File: src/rtl/harvard_loader_pkg.sv
// SystemPeripheral_Pkg: shared bus types plus loader state, error and register-offset definitions
package SystemPeripheral_Pkg;
  typedef struct packed {
    logic [7:0]  raddr;
    logic [7:0]  waddr;
    logic [31:0] wdata;
  } sys_peripheral_t;
  typedef struct packed {
    logic ren;
    logic wen;
  } sel_t;
  typedef enum logic [3:0] {
    LD_IDLE, LD_SYNC, LD_ADDR0, LD_ADDR1, LD_LEN0, LD_LEN1, LD_DATA, LD_CSUM, LD_DONE, LD_ERROR
  } loader_state_e;
  typedef enum logic [1:0] {E_NONE, E_TIMEOUT, E_RANGE, E_CSUM} loader_err_e;
  localparam logic [7:0] LOADER_SYNC_BYTE = 8'hA5;
  localparam logic [7:0] LOADER_CTRL = 8'd0;
  localparam logic [7:0] LOADER_COUNT = 8'd1;
  localparam logic [7:0] LOADER_CSUM = 8'd2;
endpackage

File: src/rtl/harvard_loader_byte_timer.sv
// loader_byte_timer: inter-byte idle watchdog, expired pulses after TIMEOUT cycles without reload
module loader_byte_timer #(
  parameter int TIMEOUT = 1_000_000
) (
  input  logic hb_clk,
  input  logic rst_n,
  input  logic reload,
  input  logic run,
  output logic expired
);
  localparam int W = $clog2(TIMEOUT + 1);
  localparam logic [W-1:0] LAST = W'(TIMEOUT - 1);
  logic [W-1:0] cnt;
  assign expired = run && !reload && cnt == LAST;
  always_ff @(posedge hb_clk or negedge rst_n)
    if (!rst_n) cnt <= '0;
    else cnt <= (!run || reload || expired) ? '0 : cnt + W'(1);
endmodule

File: src/rtl/harvard_loader.sv
// harvard_loader: framed UART image loader into instruction RAM; HARVARD_LOADER_CHECKSUM_EN adds the trailing checksum byte
module harvard_loader
  import SystemPeripheral_Pkg::*;
#(
  parameter int ADDR_W = 12,
  parameter int TIMEOUT = 1_000_000
) (
  input  logic              hb_clk,
  input  logic              rst_n,
  input  sys_peripheral_t   sys_share,
  input  sel_t              sel,
  output logic [31:0]       rdata,
  input  logic              download_mode,
  input  logic              rx_valid,
  input  logic [7:0]        rx_data,
  output logic              iram_we,
  output logic [ADDR_W-1:0] iram_addr,
  output logic [31:0]       iram_wdata
);
  loader_state_e state, state_n;
  loader_err_e err, err_n;
  logic [ADDR_W-1:0] ptr, len, wcnt, cap;
  logic [7:0] lo;
  logic [23:0] word;
  logic [1:0] bidx;
  logic [31:0] csum_rd;
  logic ctrl_wr, busy, run, abort, arm, take, wr_word, last, range_bad, expired;
  logic unused_wdata;
`ifdef HARVARD_LOADER_CHECKSUM_EN
  localparam loader_state_e TAIL = LD_CSUM;
  logic [7:0] csum;
  assign csum_rd = 32'(csum);
`else
  localparam loader_state_e TAIL = LD_DONE;
  assign csum_rd = '0;
`endif
  assign unused_wdata = &{1'b0, sys_share.wdata[31:2]};
  assign ctrl_wr = sel.wen && sys_share.waddr == LOADER_CTRL;
  assign busy = state >= LD_SYNC && state <= LD_CSUM;
  assign run = state >= LD_ADDR0 && state <= LD_CSUM;
  assign abort = (ctrl_wr && sys_share.wdata[1]) || (busy && !download_mode);
  assign arm = ctrl_wr && sys_share.wdata[0] && download_mode && !busy && !abort;
  // a control write in the same cycle wins and the byte is lost
  assign take = rx_valid && !ctrl_wr && !abort;
  assign cap = ADDR_W'({rx_data, lo});
  assign range_bad = {1'b0, ptr} + {1'b0, cap} > {1'b1, {ADDR_W{1'b0}}};
  assign wr_word = take && state == LD_DATA && bidx == 2'd3;
  assign last = wcnt + ADDR_W'(1) == len;
  loader_byte_timer #(.TIMEOUT(TIMEOUT)) u_timer (
    .hb_clk (hb_clk),
    .rst_n  (rst_n),
    .reload (rx_valid),
    .run    (run),
    .expired(expired)
  );
  always_comb begin
    state_n = state;
    err_n = err;
    if (abort) begin
      state_n = LD_IDLE;
      err_n = E_NONE;
    end else if (arm) begin
      state_n = LD_SYNC;
      err_n = E_NONE;
    end else if (expired) begin
      state_n = LD_ERROR;
      err_n = E_TIMEOUT;
    end else if (take) begin
      case (state)
        LD_SYNC:  state_n = rx_data == LOADER_SYNC_BYTE ? LD_ADDR0 : LD_SYNC;
        LD_ADDR0: state_n = LD_ADDR1;
        LD_ADDR1: state_n = LD_LEN0;
        LD_LEN0:  state_n = LD_LEN1;
        LD_LEN1: begin
          state_n = range_bad ? LD_ERROR : (cap == '0 ? TAIL : LD_DATA);
          err_n = range_bad ? E_RANGE : E_NONE;
        end
        LD_DATA:  state_n = wr_word && last ? TAIL : LD_DATA;
`ifdef HARVARD_LOADER_CHECKSUM_EN
        LD_CSUM: begin
          state_n = rx_data == csum ? LD_DONE : LD_ERROR;
          err_n = rx_data == csum ? E_NONE : E_CSUM;
        end
`endif
        default: ;
      endcase
    end
  end
  always_ff @(posedge hb_clk or negedge rst_n)
    if (!rst_n) begin
      state <= LD_IDLE;
      err <= E_NONE;
    end else begin
      state <= state_n;
      err <= err_n;
    end
  always_ff @(posedge hb_clk or negedge rst_n)
    if (!rst_n) begin
      ptr <= '0;
      len <= '0;
      wcnt <= '0;
      lo <= '0;
      word <= '0;
      bidx <= '0;
      iram_we <= 1'b0;
      iram_addr <= '0;
      iram_wdata <= '0;
    end else begin
      iram_we <= wr_word;
      if (abort || arm) begin
        ptr <= '0;
        len <= '0;
        wcnt <= '0;
        bidx <= '0;
      end else if (take) begin
        if (state == LD_ADDR0 || state == LD_LEN0) lo <= rx_data;
        if (state == LD_ADDR1) ptr <= cap;
        if (state == LD_LEN1) len <= cap;
        if (state == LD_DATA) begin
          word <= {rx_data, word[23:8]};
          bidx <= bidx + 2'd1;
        end
        if (wr_word) begin
          iram_addr <= ptr;
          iram_wdata <= {rx_data, word};
          ptr <= ptr + ADDR_W'(1);
          wcnt <= wcnt + ADDR_W'(1);
        end
      end
    end
`ifdef HARVARD_LOADER_CHECKSUM_EN
  always_ff @(posedge hb_clk or negedge rst_n)
    if (!rst_n) csum <= '0;
    else if (abort || arm) csum <= '0;
    else if (take && state == LD_DATA) csum <= csum + rx_data;
`endif
  always_ff @(posedge hb_clk or negedge rst_n)
    if (!rst_n) rdata <= '0;
    else if (sel.ren)
      rdata <= sys_share.raddr == LOADER_CTRL  ? {20'b0, state, 2'b0, err, 2'b0, busy, state == LD_DONE} :
               sys_share.raddr == LOADER_COUNT ? 32'(wcnt) :
               sys_share.raddr == LOADER_CSUM  ? csum_rd : '0;
endmodule

File: config.mk
export PLATFORM = ihp-sg13g2
export DESIGN_NAME = harvard_loader
export DESIGN_NICKNAME = d
export VERILOG_FILES = /design/src/rtl/harvard_loader_pkg.sv /design/src/rtl/harvard_loader_byte_timer.sv /design/src/rtl/harvard_loader.sv
export SDC_FILE = /design/constraint.sdc
export NUM_CORES = 1
export LEC_CHECK = 0
export CAP_MARGIN = 10
export CORE_UTILIZATION = 25
export DETAILED_ROUTE_END_ITERATION = 6
export DONT_BUFFER_PORTS = 1
export PLACE_DENSITY_LB_ADDON = 0.15
export SETUP_SLACK_MARGIN = 0.05
export SYNTH_ARGS = -nofsm -noshare
export SYNTH_HDL_FRONTEND = slang
export SYNTH_SLANG_ARGS = --single-unit
File: constraint.sdc
create_clock -name hb_clk -period 1.8 [get_ports hb_clk]
set_clock_uncertainty 0.05 [all_clocks]
set_input_delay 0.27 -clock hb_clk [delete_from_list [all_inputs] [get_ports hb_clk]]
set_output_delay 0.27 -clock hb_clk [all_outputs]
set_load 0.05 [all_outputs]
==> results of run 1 <==
[repair_timing]
| action | 4_1_cts | 5_1_grt |
|---|---|---|
| setup buffers | 6 | 6 |
| hold buffers | 11 | 2 |
| pin swaps | 12 | 20 |
| gates resized for setup | 10 | 24 |
| endpoints found under the setup margin | 43 | 89 |
| endpoints found under the hold margin | 31 | 4 |
[state kept, by name (all words and copies together), names as in the netlist, 4 cells and up]
name / cells
iram_wdata: 32
len: 12
rdata: 12
iram_addr: 12
word: 24
state: 4
ptr: 12
u_timer.cnt: 20
wcnt: 12
lo: 8
[layer usage]
metal / global-route usage [%] / up-vias
Metal1: - / 3264
Metal2: 13.24 / 2801
Metal3: 9.000 / 59
Metal4: 0 / 0
Metal5: 0 / -
[synth_stat cells, types with 2 or more instances]
cell / n
a22oi_1: 21
nor2b_1: 16
a21oi_1: 35
nand2_1: 66
and4_1: 9
a221oi_1: 10
o21ai_1: 81
dfrbpq_1: 153
nor2_2: 2
a21o_1: 5
xor2_1: 18
nand2b_1: 7
and3_1: 9
nor4_2: 3
mux2_1: 74
buf_1: 66
xnor2_1: 20
nand3_1: 31
nor2_1: 58
nand4_1: 11
or3_1: 5
and2_1: 17
nor4_1: 17
buf_4: 5
nor3_1: 19
or2_1: 9
buf_2: 20
inv_1: 44
nand2_2: 2
[worst max-delay path: stages, from the launching register on]
cell and delay [ns]:
dfrbpq_2 0.19, a22oi_1 0.11, buf_1 0.10, buf_1 0.08
nor3_1 0.05, or4_1 0.22, a221oi_1 0.09, o21ai_1 0.08
nor4_2 0.12, buf_2 0.12, nand4_1 0.14, nand4_1 0.09
buf_4 0.11, buf_1 0.07, o21ai_1 0.05
[cell families after synthesis]
| kind of cell | count (synthesis) | synth area share [%] |
|---|---|---|
| AND/OR/NAND/NOR | 284 | 17.72 |
| AO/OA/AOI/OAI | 153 | 10.39 |
| flip-flops | 153 | 51.80 |
| buffers and inverters | 137 | 6.959 |
| multiplexers | 74 | 9.278 |
| XOR/XNOR | 38 | 3.812 |
| other | 1 | 0.05015 |
[layout make-up]
cell class	count	area, µm²
Sequential cell	153	7512
Multi-Input combinational cell	549	6013
Timing Repair Buffer	164	1501
Tie cell	20	145.2
Clock inverter	7	38.10
Inverter	45	250.4
Clock buffer	50	1511
Antenna cell	7	38.10
Fill cell	3827	40150
[metrics by stage]
step                cells  hold slack [ns]  TNS [ns]  util [%]
floorplan             859           0.2085         0         -
global placement      906           0.2245   -0.5196     26.17
detailed placement    906           0.2233   -0.7361     26.17
finish                995         -0.01888         0     29.76
global route          988         0.001301   -0.6275     29.69
CTS                   980        0.0003256         0     29.35
[where the power goes]
part           switching, µW  internal (µW)
Clock                   1220           2650
Combinational            844            705
Sequential               226           5190
Total                   2290           8550
[final timing paths]
path                                           from                    endpoint  cells after the start  slack, ns
setup reg to reg                  lo[5]$_DFFE_PN0P_        state[0]$_DFFE_PN0P_                     14      0.003
setup / recovery                  lo[5]$_DFFE_PN0P_        state[0]$_DFFE_PN0P_                     14      0.003
max in group asynchronous                     rst_n        rdata[6]$_DFFE_PN0P_                      0       1.62
hold reg to reg            u_timer.cnt[0]$_DFF_PN0_    u_timer.cnt[0]$_DFF_PN0_                      1       0.23
hold / removal                                rst_n  iram_wdata[27]$_DFFE_PN0P_                      0      -0.02
min in group hb_clk                      rx_data[5]  iram_wdata[29]$_DFFE_PN0P_                      2       0.02
==> impl_metrics.json, run 1 <==
{
  "peakVddDrop_mv": 13.17,
  "cp.required_ns": 2.01,
  "vias": 6124,
  "synth_top_area_cell": "dfrbpq_1",
  "die_h_um": 275.6,
  "area_delta_synth_final_pct": 17.53,
  "viasPerCell": 6.155,
  "tightest_slew_ns": 0.3194,
  "cts_buffer_depth": 3,
  "wl_metal2_um": 16720,
  "synth_seq_cells": 153,
  "insertion_delay_ns": 0.38,
  "cts_buffers": 49,
  "finalCriticalPeriod_ns": 1.797,
  "io_pins": 139,
  "dr.pass1.iters": 4,
  "violations": "hold timing, fanout limit",
  "dr_wl_metal3_um": 14360,
  "rsz0062_at_grt": "yes",
  "drt_iter0_markers": 241,
  "grt_pass1_vias": 6557,
  "yosys_warnings": 1,
  "avgSynthCellArea_um2": 17.23,
  "cts-htree-levels": 5,
  "crit_fanout": 4,
  "synth_top_flop_cell": "dfrbpq_1",
  "slew_headroom_pct": 87.26,
  "clk_pin_slew_ns": 0.03,
  "yosysSeqAreaShare_pct": 51.80,
  "cts.sinks": 153,
  "gp_congestion": 0.4827,
  "antenna_found_initial": 0,
  "slew_violations": 0,
  "worst_slack_ns": 0.003329,
  "post-dp-hpwl_um": 21960,
  "max_cap_violations": 0,
  "outcome": "finished with violations",
  "routedWlPerCell_um": 31.57,
  "pre_cts_slack_ns": -0.08879,
  "max_freq_mhz": 556.6,
  "finalInstanceArea_um2": 17010,
  "io_buffers": 0,
  "p_leak_uw": 2.593,
  "rows": 63,
  "fin_crit_sh_pct": 99.82,
  "grt_max_degree": 154,
  "syn_area_um2": 14470,
  "track_usage_pct": 5.458,
  "drtAntennaViolNets": 0,
  "final_common_cell": "dfrbpq_1",
  "power_density_nw_per_um2": 637.3,
  "synth.distinct_cells": 36,
  "die_x_um": 275.6,
  "crit_type": "reg -> reg",
  "wl_metal4_um": 333,
  "holdWs_ns": -0.01888,
  "synth.area.top_cells": "dfrbpq_1 52%, mux2_1 9.3%, o21ai_1 5.1%",
  "finalSetupViolCount": 0,
  "grt_pass1_wl_um": 47300,
  "top_layer_used": "Metal4",
  "die_area_um2": 75950,
  "dpl-instance-area_um2": 14960,
  "yosys.area.top_type_share_pct": 51.80,
  "initial_core_util_pct": 25.32,
  "drt_wl_total_um": 31410,
  "hold_viol_final": 14,
  "drc_errors": 0,
  "startpoint_type": "flip-flop",
  "drv_fanout": 1,
  "layout-drive-gt1-share_pct": 11.54,
  "netlist_instances": 840,
  "overflow": 0,
  "end_kind": "flip-flop",
  "coreArea_um2": 57150,
  "final_nets": 1044,
  "cts_tree": "done",
  "p_total_uw": 10840,
  "tap_cells": 0,
  "cp_data_arrival_time_ns": 2.01,
  "final_cell_mix": "144 x dfrbpq_1, 113 x buf_1, 81 x o21ai_1",
  "cts_root_buffer": "buf_8",
  "hp-class": "in -> async"
}
(Power assumes the default switching activity.)
==> inputs of run 2 (changes only) <==
- clock period: 1.8 -> 2.2 ns (I/O delays scaled with it)
==> impl_metrics.json, run 2 (synthesis gave the netlist of run 1 again) <==
{
  "routedWlPerCell_um": 33.35,
  "area_delta_synth_final_pct": 9.955,
  "power.switching_uw": 1821,
  "viasPerCell": 6.520,
  "drc_errors": 0,
  "final_common_cell": "dfrbpq_1",
  "layout-drive-gt1-share_pct": 7.571,
  "slew_violations": 0,
  "tap_cells": 0,
  "cp.buffers_inverters": 2,
  "dr.pass1.iters": 4,
  "overflow": 0,
  "hold_viol_final": 0,
  "drt_iter0_markers": 309,
  "finalCriticalPeriod_ns": 1.946,
  "violations": "fanout limit",
  "die_x_um": 275.6,
  "dpl-instance-area_um2": 14300,
  "rr_endpoint": "state[3]$_DFFE_PN0P_",
  "die_area_um2": 75950,
  "hp-class": "in -> async",
  "tightest_slew_ns": 0.4143,
  "p_sw_share_pct": 20.97,
  "rsz0062_at_grt": "no",
  "cp.required_ns": 2.40,
  "io_pins": 139,
  "crit_fanout": 7,
  "rows": 63,
  "final_cell_mix": "153 x dfrbpq_1, 81 x o21ai_1, 74 x mux2_1",
  "reg_top3": "iram_wdata: 32 flops, word: 24 flops, u_timer.cnt: 20 flops",
  "cts.sinks": 153,
  "gp_congestion": 0.4900,
  "grt_pass1_wl_um": 44910,
  "vias": 5770,
  "peakVddDrop_mv": 7.111,
  "ff2ff_path_depth": 11,
  "grt_pass1_vias": 6170,
  "cts_root_buffer": "buf_8",
  "dr_wl_metal3_um": 14100,
  "max_cap_violations": 0,
  "nFillCells": 3804,
  "end_kind": "flip-flop",
  "fin_crit_sh_pct": 88.44,
  "cts_buffers": 49,
  "p_leak_uw": 2.661,
  "drtAntennaViolNets": 0,
  "power_density_nw_per_um2": 545.6,
  "rr_startpoint": "lo[1]$_DFFE_PN0P_",
  "drt_wl_total_um": 29510,
  "drv_fanout": 1,
  "finalInstanceArea_um2": 15910,
  "top_register": "iram_wdata",
  "wl_metal4_um": 434,
  "intPower_uw": 6859,
  "io_buffers": 0,
  "largest_reg_flops": 32,
  "fin_cells": 885,
  "coreArea_um2": 57150,
  "track_usage_pct": 5.142,
  "slew_headroom_pct": 83.48,
  "p_comb_share_pct": 12.3,
  "num_antenna_cells": 0,
  "cp_data_arrival_time_ns": 2.15,
  "crit_type": "reg -> reg",
  "setup_tns_ns": 0,
  "r2r_slack_ns": 0.25,
  "crit_path_top_delay_cell": "dfrbpq_1",
  "cts_tree": "done",
  "finalSetupViolCount": 0,
  "pwr-share-seq_pct": 51.2,
  "cts-htree-levels": 5,
  "final_nets": 942,
  "placedCellCount": 825,
  "cp_top_family": "compound AO/OA/AOI/OAI gates",
  "cpPeakStageDelay_ns": 0.25,
  "post-dp-hpwl_um": 20750,
  "antenna_found_initial": 0,
  "insertion_delay_ns": 0.38,
  "cts_buffer_depth": 3,
  "p_clk_share_pct": 36.5,
  "wl_metal2_um": 14980,
  "grt_max_degree": 154,
  "p_total_uw": 8682,
  "max_freq_mhz": 513.9,
  "clk_pin_slew_ns": 0.03,
  "die_h_um": 275.6,
  "initial_core_util_pct": 25.32,
  "startpoint_type": "flip-flop",
  "crit_chain": "nor2_1 > o21ai_1 > a21oi_2 > a221oi_1 > buf_1 > a221oi_1 > nor4_2 > nand4_1 > nand4_1 > buf_4 > o21ai_1",
  "outcome": "finished with violations"
}
run 2: cell count changes in the layout (fill, tap and decap cells not counted), moves of 3 or more:
| cell | before | now |
|---|---|---|
| nor4_2 | 6 | 3 |
| dfrbpq_2 | 9 | 0 |
| nor4_1 | 14 | 17 |
| buf_8 | 38 | 34 |
| buf_1 | 113 | 51 |
| antennanp | 7 | 0 |
| buf_4 | 9 | 2 |
| dlygate4sd3_1 | 13 | 3 |
| dfrbpq_1 | 144 | 153 |
| buf_2 | 25 | 5 |
run 2: timing repair:
item / in CTS / in global routing
gates resized for setup: 0 / 1
hold endpoints to repair: 0 / 4
setup buffers: 0 / 1
setup endpoints to repair: 0 / 4
hold buffers: 0 / 3
run 2: worst max path at each step:
stage,startpoint,endpoint,slack [ns],cells past startpoint
floorplan,u_timer.cnt[0]$_DFF_PN0_,u_timer.cnt[19]$_DFF_PN0_,0.31,14
global placement,lo[1]$_DFFE_PN0P_,state[0]$_DFFE_PN0P_,0.07,10
detailed placement,lo[1]$_DFFE_PN0P_,state[0]$_DFFE_PN0P_,0.09,10
CTS,lo[1]$_DFFE_PN0P_,state[0]$_DFFE_PN0P_,0.08,10
global route,lo[4]$_DFFE_PN0P_,state[3]$_DFFE_PN0P_,0.07,11
finish,lo[1]$_DFFE_PN0P_,state[3]$_DFFE_PN0P_,0.25,11
run 2: final cells by class:
class                   count  area (µm²)  share of cell area [%]
tie cells                  20       145.2                  0.9122
multi-input cells         549        5962                   37.47
clock buffers              49        1504                   9.453
clock inverters             7       38.10                  0.2395
flip-flops and latches    153        7495                   47.10
inverters                  45       250.4                   1.574
repair buffers             62       517.1                   3.250
run 2: metrics by stage:
stage | util [%] | hold slack (ns) | setup WS (ns)
final | 27.84 | 0.03562 | 0.2543
after global routing | 27.84 | 0.005358 | 0.07470
after CTS | 27.73 | 0.003861 | 0.08308
after detailed placement | 25.03 | 0.2407 | 0.08510
after global placement | 25.03 | 0.2430 | 0.07321
after floorplan | - | 0.2124 | 0.3121
run 2: power groups by stage:
| stage | logic [µW] | clock network, µW | registers (µW) |
|---|---|---|---|
| 2_1_floorplan | 939 | 0 | 4350 |
| 3_3_place_gp | 1060 | 0 | 4490 |
| 3_5_place_dp | 1050 | 0 | 4490 |
| 4_1_cts | 1060 | 3230 | 4460 |
| 5_1_grt | 1200 | 3360 | 4490 |
| 6_report | 1070 | 3170 | 4450 |
run 2: per-layer routing:
| metal | part of all wire [%] | track usage, % | vias up |
|---|---|---|---|
| Metal4 | 1.5 | 0.1073 | 2 |
| Metal5 | 0.010 | 0 | - |
| Metal1 | - | - | 3045 |
| Metal3 | 48 | 8.756 | 65 |
| Metal2 | 51 | 12.01 | 2658 |
run 2: worst reg2reg max path, stage delays in order, from the launching register on:
cell      delay [ns]
dfrbpq_1        0.25
nor2_1          0.06
o21ai_1         0.19
a21oi_2         0.16
a221oi_1        0.17
buf_1           0.19
a221oi_1        0.13
nor4_2          0.21
nand4_1         0.17
nand4_1         0.09
buf_4           0.12
o21ai_1         0.06
==> inputs of run 3 (changes only) <==
- REMOVE_ABC_BUFFERS: not set -> 1
- SKIP_CTS_REPAIR_TIMING: not set -> 1
==> impl_metrics.json, run 3 (synthesis gave the netlist of run 1 again) <==
{
  "outcome": "finished with violations",
  "violations": "fanout limit",
  "top_register": "iram_wdata",
  "slew_violations": 0,
  "power_density_nw_per_um2": 544.0,
  "antenna_found_initial": 0,
  "io_pins": 139,
  "drc_errors": 0,
  "num_antenna_cells": 0,
  "final_common_cell": "dfrbpq_1",
  "cts_root_buffer": "buf_8",
  "final_nets": 946,
  "finalSetupViolCount": 0,
  "cp_data_arrival_time_ns": 2.13,
  "tightest_slew_ns": 0.3636,
  "layout-drive-gt1-share_pct": 7.649,
  "final_cell_mix": "153 x dfrbpq_1, 81 x o21ai_1, 74 x mux2_1",
  "cts_buffer_depth": 3,
  "post-dp-hpwl_um": 21630,
  "finalInstanceArea_um2": 15930,
  "dr.pass1.iters": 4,
  "hold_viol_final": 0,
  "cts_buffers": 49,
  "cts-htree-levels": 5,
  "die_h_um": 275.6,
  "die_area_um2": 75950,
  "dpl-instance-area_um2": 14320,
  "max_cap_violations": 0,
  "area_delta_synth_final_pct": 10.08,
  "coreArea_um2": 57150,
  "grt_pass1_vias": 6068,
  "wl_metal2_um": 15640,
  "max_freq_mhz": 519.0,
  "initial_core_util_pct": 25.32,
  "p_leak_uw": 2.659,
  "overflow": 0,
  "holdWs_ns": 0.03514,
  "dr_wl_metal3_um": 13950,
  "routedWlPerCell_um": 33.76,
  "largest_reg_flops": 32,
  "finalCriticalPeriod_ns": 1.927,
  "grt_pass1_wl_um": 45600,
  "slew_headroom_pct": 85.50,
  "reg_top3": "iram_wdata: 32 flops, word: 24 flops, u_timer.cnt: 20 flops",
  "viasPerCell": 6.508,
  "nFillCells": 3807,
  "insertion_delay_ns": 0.37,
  "startpoint_type": "flip-flop",
  "crit_fanout": 5,
  "vias": 5786,
  "gp_congestion": 0.5252,
  "fin_crit_sh_pct": 87.58,
  "track_usage_pct": 5.278,
  "grt_max_degree": 154,
  "hp-class": "in -> reg",
  "wl_metal4_um": 420,
  "drt_iter0_markers": 257,
  "drt_wl_total_um": 30020,
  "rsz0062_at_grt": "no",
  "tap_cells": 0,
  "drv_fanout": 1,
  "drtAntennaViolNets": 0,
  "end_kind": "flip-flop",
  "rows": 63,
  "io_buffers": 0,
  "die_x_um": 275.6,
  "clk_pin_slew_ns": 0.03,
  "cts_tree": "done",
  "peakVddDrop_mv": 4.709,
  "top_layer_used": "Metal4",
  "cp.required_ns": 2.40,
  "cts.sinks": 153,
  "p_total_uw": 8667,
  "crit_type": "reg -> reg"
}
run 3: changes by cell type in the layout (fill, tap and decap cells not counted), sizes merged:
cell | previous run | this run
buf | 108 | 112
run 3: path summary, 6_finish.rpt:
path	cells after the start	endpoint	start	slack, ns
worst max-delay path	9	u_timer.cnt[19]$_DFF_PN0_	u_timer.cnt[0]$_DFF_PN0_	0.27
worst min-delay path	1	iram_wdata[27]$_DFFE_PN0P_	rx_data[3]	0.04
worst max register to register	9	u_timer.cnt[19]$_DFF_PN0_	u_timer.cnt[0]$_DFF_PN0_	0.27
worst min register to register	2	err[0]$_DFFE_PN0P_	err[0]$_DFFE_PN0P_	0.24
max in group asynchronous	0	lo[5]$_DFFE_PN0P_	rst_n	1.85
min in group asynchronous	0	rdata[6]$_DFFE_PN0P_	rst_n	0.05
run 3: critical path, stage by stage (launching register included):
cell	delay, ns
dfrbpq_1	0.23
and4_1	0.24
and3_1	0.19
and4_1	0.24
and4_1	0.23
and4_1	0.20
and2_1	0.15
nand3_1	0.11
xnor2_1	0.12
nor2_2	0.05
run 3: final cells by class:
class | instances | area (µm²) | area share, %
flip-flops and latches | 153 | 7495 | 47.05
multi-input cells | 549 | 5978 | 37.53
clock buffers | 49 | 1504 | 9.442
repair buffers | 66 | 518.9 | 3.257
inverters | 45 | 250.4 | 1.572
tie cells | 20 | 145.2 | 0.9112
clock inverters | 7 | 38.10 | 0.2392
run 3: per-stage QoR:
step / utilization [%] / worst slack (ns) / TNS, ns / instances
after global routing: 27.87 / 0.06871 / 0 / 889
final: 27.87 / 0.2732 / 0 / 889
after global placement: 25.06 / 0.1905 / 0 / 830
after CTS: 27.76 / 0.2254 / 0 / 886
after detailed placement: 25.06 / 0.1652 / 0 / 830
after floorplan: - / -4.196 / -271.56 / 767
run 3: metal layers:
layer / GRT usage, % / vias up
Metal5: 0 / -
Metal4: 0 / 0
Metal3: 8.787 / 72
Metal2: 12.70 / 2660
Metal1: - / 3054
run 3: report_power, final:
group          switching [µW]  internal, µW
combinational             626           458
clock                     975          2160
sequential                204          4240
total                    1810          6860
